File: src/rtl/apb2ahb_bridge_pkg.sv
// ---------------------------------------------------------------------------
// apb2ahb_bridge_pkg : shared AHB-Lite encodings and bridge FSM state codes
// Revision: 1.0
// ---------------------------------------------------------------------------
`default_nettype none

package apb2ahb_bridge_pkg;

  localparam logic [1:0] HTRANS_IDLE   = 2'b00;
  localparam logic [1:0] HTRANS_NONSEQ = 2'b10;
  localparam logic [2:0] HSIZE_WORD    = 3'b010;
  localparam logic [2:0] HBURST_SINGLE = 3'b000;
  localparam logic       HRESP_OKAY    = 1'b0;
  localparam logic       HRESP_ERROR   = 1'b1;

  typedef enum logic [1:0] {
    ST_IDLE = 2'b00,
    ST_ADDR = 2'b01,
    ST_DATA = 2'b10,
    ST_RESP = 2'b11
  } state_e;

endpackage

`default_nettype wire

File: src/rtl/apb2ahb_bridge.sv
// ---------------------------------------------------------------------------
// apb2ahb_bridge : APB3 completer replaying each access as one AHB-Lite SINGLE
// Revision: 1.0
// ---------------------------------------------------------------------------
`default_nettype none

module apb2ahb_bridge
  import apb2ahb_bridge_pkg::*;
#(
  parameter int          ADDRWIDTH = 16,
  parameter int          DATAWIDTH = 32,
  parameter logic [31:0] BASE_ADDR = 32'h4000_0000,
  parameter logic [3:0]  HPROT_VAL = 4'b0011
) (
  input  logic                 HCLK,
  input  logic                 HRESETn,
  input  logic                 PCLKEN,
  input  logic                 PSEL,
  input  logic                 PENABLE,
  input  logic [ADDRWIDTH-1:0] PADDR,
  input  logic                 PWRITE,
  input  logic [DATAWIDTH-1:0] PWDATA,
  output logic [DATAWIDTH-1:0] PRDATA,
  output logic                 PREADY,
  output logic                 PSLVERR,
  output logic [31:0]          HADDR,
  output logic [1:0]           HTRANS,
  output logic                 HWRITE,
  output logic [2:0]           HSIZE,
  output logic [2:0]           HBURST,
  output logic [3:0]           HPROT,
  output logic [DATAWIDTH-1:0] HWDATA,
  input  logic [DATAWIDTH-1:0] HRDATA,
  input  logic                 HREADY,
  input  logic                 HRESP,
  output logic                 BUSY
);

  state_e               state_q,   state_d;
  logic [1:0]           htrans_q,  htrans_d;
  logic [31:0]          haddr_q,   haddr_d;
  logic                 hwrite_q,  hwrite_d;
  logic [DATAWIDTH-1:0] wdata_q,   wdata_d;
  logic [DATAWIDTH-1:0] hwdata_q,  hwdata_d;
  logic [DATAWIDTH-1:0] prdata_q,  prdata_d;
  logic                 pslverr_q, pslverr_d;
  logic                 err_q,     err_d;
  logic [31:0]          addr_w;

  // Byte offset is dropped by masking: every transfer is a word access.
  assign addr_w = {BASE_ADDR[31:ADDRWIDTH], PADDR} & 32'hFFFF_FFFC;

  always_ff @(posedge HCLK or negedge HRESETn) begin
    if (!HRESETn) begin
      state_q   <= ST_IDLE;
      htrans_q  <= HTRANS_IDLE;
      haddr_q   <= '0;
      hwrite_q  <= 1'b0;
      wdata_q   <= '0;
      hwdata_q  <= '0;
      prdata_q  <= '0;
      pslverr_q <= 1'b0;
      err_q     <= 1'b0;
    end else begin
      state_q   <= state_d;
      htrans_q  <= htrans_d;
      haddr_q   <= haddr_d;
      hwrite_q  <= hwrite_d;
      wdata_q   <= wdata_d;
      hwdata_q  <= hwdata_d;
      prdata_q  <= prdata_d;
      pslverr_q <= pslverr_d;
      err_q     <= err_d;
    end
  end

  always_comb begin
    state_d   = state_q;
    htrans_d  = htrans_q;
    haddr_d   = haddr_q;
    hwrite_d  = hwrite_q;
    wdata_d   = wdata_q;
    hwdata_d  = hwdata_q;
    prdata_d  = prdata_q;
    pslverr_d = pslverr_q;
    err_d     = err_q;
    case (state_q)
      ST_IDLE: begin
        if (PCLKEN && PSEL && !PENABLE) begin
          haddr_d  = addr_w;
          hwrite_d = PWRITE;
          wdata_d  = PWDATA;
          htrans_d = HTRANS_NONSEQ;
          err_d    = 1'b0;
          state_d  = ST_ADDR;
        end
      end
      ST_ADDR: begin
        if (HREADY) begin
          htrans_d = HTRANS_IDLE;
          hwdata_d = wdata_q;
          state_d  = ST_DATA;
        end
      end
      ST_DATA: begin
        if (HREADY) begin
          pslverr_d = (HRESP == HRESP_ERROR);
          if (HRESP == HRESP_OKAY && !hwrite_q) begin
            prdata_d = HRDATA;
          end
          state_d = ST_RESP;
        end else if (HRESP == HRESP_ERROR) begin
          err_d = 1'b1;
        end
      end
      ST_RESP: begin
        // PREADY is held until the APB side actually samples it.
        if (PCLKEN) begin
          pslverr_d = 1'b0;
          state_d   = ST_IDLE;
        end
      end
      default: state_d = ST_IDLE;
    endcase
  end

  assign HTRANS  = htrans_q;
  assign HADDR   = haddr_q;
  assign HWRITE  = hwrite_q;
  assign HWDATA  = hwdata_q;
  assign HSIZE   = HSIZE_WORD;
  assign HBURST  = HBURST_SINGLE;
  assign HPROT   = HPROT_VAL;
  assign PRDATA  = prdata_q;
  assign PSLVERR = pslverr_q;
  assign PREADY  = (state_q == ST_RESP);
  assign BUSY    = (state_q != ST_IDLE);

endmodule

`default_nettype wire

File: config.mk
export PLATFORM = ihp-sg13g2
export DESIGN_NAME = apb2ahb_bridge
export DESIGN_NICKNAME = d
export VERILOG_FILES = /design/src/rtl/apb2ahb_bridge_pkg.sv /design/src/rtl/apb2ahb_bridge.sv
export SDC_FILE = /design/constraint.sdc
export NUM_CORES = 1
export LEC_CHECK = 0
export BUFFER_PORTS_ARGS = -buffer_cell sg13g2_buf_2
export CORE_MARGIN = 22
export CORE_UTILIZATION = 30
export DETAILED_ROUTE_END_ITERATION = 6
export PLACE_DENSITY_LB_ADDON = 0.1
export RECOVER_POWER = 25
export SKIP_CTS_REPAIR_TIMING = 1
export SYNTH_ARGS = -nofsm -noshare
export SYNTH_HDL_FRONTEND = slang
export SYNTH_SLANG_ARGS = --single-unit
export TNS_END_PERCENT = 20
File: constraint.sdc
create_clock -name HCLK -period 1.15 [get_ports HCLK]
set_input_delay 0.115 -clock HCLK [delete_from_list [all_inputs] [get_ports HCLK]]
set_output_delay 0.115 -clock HCLK [all_outputs]
set_load 0.02 [all_outputs]
### Word level (Yosys, flattened, before mapping)

Cells that the tools add are included.

* logic and storage cells: 42
* output and inout bits: 112
* register bits after elaboration: 117

* reduce and logical (&&, ||, !) cells: 15
* multiplexer cells: 11
* equality and inequality tests: 7
* bitwise operators: 1

Operator list (count)
* $mux W2: 6
* $reduce_and A3 Y1: 3
* $ne A2 B2 Y1 const B: 4
* $pmux W2 S4: 1
* $reduce_bool A2 Y1: 3
* $eq A2 B2 Y1 const B: 2
* $pmux W2 S2: 1
* $reduce_and A2 Y1: 2
* $reduce_and A4 Y1: 1
* $logic_and A1 B1 Y1: 3
* $eq A2 B1 Y1 const B: 1
* $logic_not A1 Y1: 2
* $logic_not A2 Y1: 1
* $mux W1: 2
* $pmux W1 S2: 1
* $not A1 Y1: 1

### Longest topological paths before layout

Gate-level depths: netlist (run 1).

* word-level depth: 4
* gate-level depth with buffers: 6
* depth with buffers taken out: 3

### Worst setup path after synthesis (run 1)

OpenSTA, ideal clock, no wires.

* path type: reg2reg
* from: reg state_q[1]
* to: reg haddr_q[14], in the netlist HADDR[14]
* path slack: 0.101 ns
* setup time: 0.122 ns
* data required time: 1.028 ns
* stages on the path, launching flop included: 7
* buffers on the path: 3
* data arrival time: 0.926 ns
* path through: dfrbpq_1 buf_8 or2_2 nor2_2 buf_8 buf_16 mux2_1

* longest elaborated chain between the ends: 2

RTL lines
* from (decl): RTL line apb2ahb_bridge.sv:39 `state_e state_q, state_d;`
* from (signal assigned): RTL line apb2ahb_bridge.sv:65 `state_q <= state_d;`
* $logic_not A2 Y1: RTL line apb2ahb_bridge.sv:87 `case (state_q)`
* $reduce_and A2 Y1 (no line)
* to (signal assigned): RTL line apb2ahb_bridge.sv:67 `haddr_q <= haddr_d;`
* to (decl): RTL line apb2ahb_bridge.sv:41 `logic [31:0] haddr_q, haddr_d;`

No other way between the ends.
A chain may end at the register's enable or synchronous reset.

### Worst setup path after layout (run 1)

* from: reg state_q[0]
* to: reg haddr_q[9], in the netlist HADDR[9]

Same word-level chain as after synthesis.

==> impl_metrics.ini, run 1 <==
[drt]
avgViaCountPerCell = 5.15
drtIter0Drc = 63
postRouteAntennaNets = 0
first_pass_iters = 4
wl_per_cell_um = 30.7
drc_errors = 0
routed_wl_um = 19500
via_count = 3274

[outcome]
status = finished, violations left
violations = fanout limit

[place]
hpwlAfterDp_um = 14700
gp_congestion = 0.586
dpl_cell_area_sq_um = 10100
portBuffers = 169
dp_slack_ps = 70.9

[cells_and_area]
nets = 714
fin_area_sq_um = 13000
n_antenna_cell = 0
fill_cells = 1518
area_growth_pct = 55.4
drive_gt1_frac = 0.388

[yosys]
synth_common_cells = dfrbpq_1, mux2_1, buf_1, mux2_2, buf_2
synth.most_common_cell = dfrbpq_1
synth_top_cell_area_share = 0.679
synth_xor_area_frac = 0
synth_area_sq_um = 8370
yosys.area_share.simple = 0.0150
synth_comb_area_leader = multiplexers
synth_cells = 292
synth_area_leaders = dfrbpq_1, mux2_1, buf_1
ys.flop_type = dfrbpq_1
synthMuxAreaShare = 0.245
syn_avg_cell_area_sq_um = 28.7
ys_types = 21
yosys.area.top_type = dfrbpq_1
synth_seq_cells = 116
ys_seq_area_frac = 0.679
synth-compound-area-share = 0.00822
ys_warn_count = 1

[timing]
setup_ws_ps = 84.2
worst_pin_slew_ps = 250
clock.fmax_mhz = 938
period_share = 0.927
period_needed_ps = 1070
fanout_violations = 1
fin_setup_tns_ps = 0
rsz0062_at_grt = no
drv_slew = 0
final-setup-viol-count = 0
hold_viol = 0
relSlewSlack = 0.900
finClkSkew_ps = 4.85

[clocking]
cts_inserted_buffers = 49
clk_path_buf_depth = 3
clk_pin_slew_worst_paths_ps = 20
cts_root_buf = buf_8
cts_tree = done
clk_latency_ps = 370
cts_num_sinks = 116
htreeDepth = 5

[pwr]
power.density_nw_per_um2 = 1420
p_leak_nw = 1050
peakVddDrop_v = 0.00947

[critical_path]
required_ps = 1390
critPathMaxFanout = 8
startpoint_type = flip-flop
path_class = flip-flop to flip-flop
cp.arrival_ps = 1310
endpoint_kind = flip-flop

[floorplanning]
io_pins = 200
placementRows = 44
initial_core_util = 0.302
die_h_um = 211
dieWidth_um = 211
die-area_sq_um = 44500
tap_cells = 0
core_area_sq_um = 27700

[min_path]
hold_path.class = input pin to flip-flop

[global_route]
grt_max_degree = 17
grt.metal4_usage = 0
grt_pass1_wl_um = 27300
grt_antenna_before_repair = 0
grt_pass1_vias = 3526
metal2_usage = 0.124
gr-total-overflow = 0
grt_use_total = 0.0569
grt_use_metal3 = 0.105
busiest_layer = Metal2

[job]
cap_violations = 0
[flip-flops by register name, summed over array words and instances, names as in the netlist]
name     count
HADDR       15
HTRANS       1
HWDATA      32
HWRITE       1
PRDATA      32
PSLVERR      1
state_q      2
wdata_q     32
[worst paths after layout]
path / start / endpoint / slack (ps) / cells past startpoint
max: state_q[0]$_DFFE_PN0P_ / HADDR[9]$_DFFE_PN0P_ / 80 / 5
min: HREADY / state_q[1]$_DFFE_PN0P_ / 20 / 3
max reg2reg: state_q[0]$_DFFE_PN0P_ / HADDR[9]$_DFFE_PN0P_ / 80 / 5
min reg2reg: HTRANS[1]$_DFFE_PN0P_ / HTRANS[1]$_DFFE_PN0P_ / 300 / 2
max in group asynchronous: HRESETn / PRDATA[21]$_DFFE_PN0P_ / 480 / 3
min in group asynchronous: HRESETn / wdata_q[27]$_DFFE_PN0P_ / 130 / 1
[power breakdown]
part	internal, mW	switching, mW
registers	8.14	0.618
logic	2.15	1.84
clock network	4.14	1.57
[cells by family after synthesis]
kind of cell | after synthesis
flip-flops | 116
other | 2
multiplexers | 112
buffers and inverters | 42
AO/OA/AOI/OAI | 7
AND/OR/NAND/NOR | 13
[cell type report]
class,count,area [sq um],area share
clock inverters,12,65.3,0.00502
clock buffers,49,1500,0.116
flip-flops and latches,116,5680,0.437
tie cells,28,203,0.0156
repair buffers,297,3300,0.254
inverters,2,10.9,0.000836
multi-input cells,132,2240,0.172
[metal layers]
layer / up-vias / routed length [um]
Metal1: 1744 / -
Metal2: 1516 / 9550
Metal3: 14 / 9880
Metal4: 0 / 68
Metal5: - / 0
[critical path, cell delays in order (launching register included)]
cell and delay [ps]:
dfrbpq_1 210, or2_2 160, nor2_2 110, buf_8 120, buf_2 160, mux2_1 190
[through the flow]
stage	utilization	std cells	hold slack [ps]	power (mW)
global route	0.470	636	10.7	19.3
CTS	0.423	555	-85.4	18.5
finish	0.470	636	16.0	18.5
floorplan	-	318	195	11.0
detailed placement	0.366	494	295	12.7
global placement	0.366	494	297	12.7
[layout by cell type (no fill, tap or decap), drive strengths merged, types with 3 or more instances in the layout]
| master | Yosys | routed |
|---|---|---|
| o21ai | 3 | 3 |
| mux2 | 112 | 112 |
| tielo | 1 | 25 |
| dfrbpq | 116 | 116 |
| dlygate4sd3 | 0 | 81 |
| buf | 40 | 265 |
| inv | 2 | 14 |
| a22oi | 3 | 3 |
| tiehi | 1 | 3 |
Power figures use the tool's default switching activity.
==> run 2, diff against run 1 <==
--- a/config.mk
+++ b/config.mk
@@ -9,7 +9,7 @@
 export CORE_MARGIN = 22
 export CORE_UTILIZATION = 30
 export DETAILED_ROUTE_END_ITERATION = 6
-export PLACE_DENSITY_LB_ADDON = 0.1
+export PLACE_DENSITY = 0.58
 export RECOVER_POWER = 25
 export SKIP_CTS_REPAIR_TIMING = 1
 export SYNTH_ARGS = -nofsm -noshare
==> impl_metrics.ini, run 2 (synthesized netlist as in run 1, its figures left out) <==
[outcome]
status = finished, violations left
violations = fanout limit

[pwr]
power.density_nw_per_um2 = 1430
combPwrFrac = 0.215
peakVddDrop_v = 0.0119
total_power_mw = 18.5
p_leak_nw = 1050
swShare = 0.222
cell_internal_pwr_mw = 14.4
p_sw_mw = 4.12
p_seq_frac = 0.473
clkPwrFrac = 0.312

[cells_and_area]
nets = 713
finalNonFillerCells = 635
seq_area_sq_um = 5680
n_antenna_cell = 0
multi_input_area_sq_um = 2240
layout_commonest_cell = buf_2
drive_gt1_frac = 0.386
final_cell_mix = buf_2, dfrbpq_1, mux2_1
area_growth_pct = 55.1
fill_cells = 1521
post-route-util = 0.469

[clocking]
clk_path_buf_depth = 3
cts_root_buf = buf_8
cts_tree = done
clk_latency_ps = 370
htreeDepth = 5
cts_num_sinks = 116
clk_pin_slew_worst_paths_ps = 20
cts_inserted_buffers = 49

[global_route]
grt_pass1_vias = 3485
grt_use_total = 0.0558
grt_pass1_wl_um = 27100
grt_antenna_before_repair = 0
gr-total-overflow = 0
grt_max_degree = 17

[drt]
drtIter0Drc = 85
first_pass_iters = 4
postRouteAntennaNets = 0
metal3WireLength_um = 9220
drc_errors = 0
routed_wl_um = 19900
metal2Wirelength_um = 10700
metal4_length_um = 31
avgViaCountPerCell = 5.23
wl_per_cell_um = 31.4
via_count = 3320

[timing]
drv_slew = 0
period_needed_ps = 1080
hold_viol = 0
final-setup-viol-count = 0
fanout_violations = 1
period_share = 0.939
finClkSkew_ps = 15.0
worst_pin_slew_ps = 267
rsz0062_at_grt = no
clock.fmax_mhz = 926
fin_setup_tns_ps = 0
relSlewSlack = 0.893

[place]
portBuffers = 169
gp_congestion = 0.569
dp_cells = 493
hpwlAfterDp_um = 14400

[critical_path]
endpoint_kind = flip-flop
cp_num_buf_inv = 3
crit_chain = nor3_1 > nand2_1 > buf_4 > buf_4 > buf_1 > mux2_1
startpoint_type = flip-flop
crit_family = buffers and inverters
max_stage_delay_ps = 220
critPathMaxFanout = 8
cp.arrival_ps = 1320
path_class = flip-flop to flip-flop
cp_slowest_cell = dfrbpq_1
required_ps = 1390
path_common_cell = buf_4

[floorplanning]
die_h_um = 211
die-area_sq_um = 44500
io_pins = 200
tap_cells = 0
placementRows = 44
core_area_sq_um = 27700
initial_core_util = 0.302
dieWidth_um = 211

[min_path]
hold_path.class = input pin to flip-flop

[job]
cap_violations = 0
[run 2: per-layer routing]
layer | global-route usage | share of wire
Metal5 | 0 | 0
Metal4 | 0 | 0.0016
Metal3 | 0.0980 | 0.46
Metal2 | 0.128 | 0.54
[run 2: worst reg2reg max path: cells and delay by family (launching register included)]
kind,cells,stage delay [ps]
mux,1,210
simple gates,2,120
flops,1,220
buf+inv,3,420
[run 2: worst paths after layout]
| path | start | endpoint | slack [ps] | cells past startpoint |
|---|---|---|---|---|
| worst max-delay path | state_q[0]$_DFFE_PN0P_ | PRDATA[31]$_DFFE_PN0P_ | 70 | 6 |
| worst min-delay path | HREADY | state_q[0]$_DFFE_PN0P_ | 20 | 3 |
| worst max register to register | state_q[0]$_DFFE_PN0P_ | PRDATA[31]$_DFFE_PN0P_ | 70 | 6 |
| worst min register to register | wdata_q[22]$_DFFE_PN0P_ | HWDATA[22]$_DFFE_PN0P_ | 310 | 1 |
| max in group asynchronous | HRESETn | HADDR[14]$_DFFE_PN0P_ | 320 | 4 |
| min in group asynchronous | HRESETn | HWDATA[28]$_DFFE_PN0P_ | 150 | 1 |
[run 2: cell type report]
class                           count  area share
Timing Repair Buffer              296       0.252
Sequential cell                   116       0.437
Inverter                            2    0.000838
Clock inverter                     12     0.00503
Clock buffer                       49       0.116
Tie cell                           28      0.0156
Multi-Input combinational cell    132       0.173
[run 2: metrics by stage]
| step | worst slack, ps | hold slack (ps) | area, sq um |
|---|---|---|---|
| after floorplan | 101 | 195 | 8560 |
| after global placement | 103 | 295 | 10100 |
| after global routing | 18.6 | 27.5 | 13000 |
| after CTS | 64.0 | -91.5 | 11700 |
| final | 70.0 | 20.2 | 13000 |
| after detailed placement | 54.2 | 304 | 10200 |
[run 2: power groups by stage]
stage	logic (mW)	clock network (mW)	registers [mW]
after global routing	4.30	6.09	8.95
final	3.98	5.78	8.78
after detailed placement	3.85	0	8.81
after floorplan	1.55	0	9.43
after global placement	3.84	0	8.77
after CTS	3.87	5.82	8.79
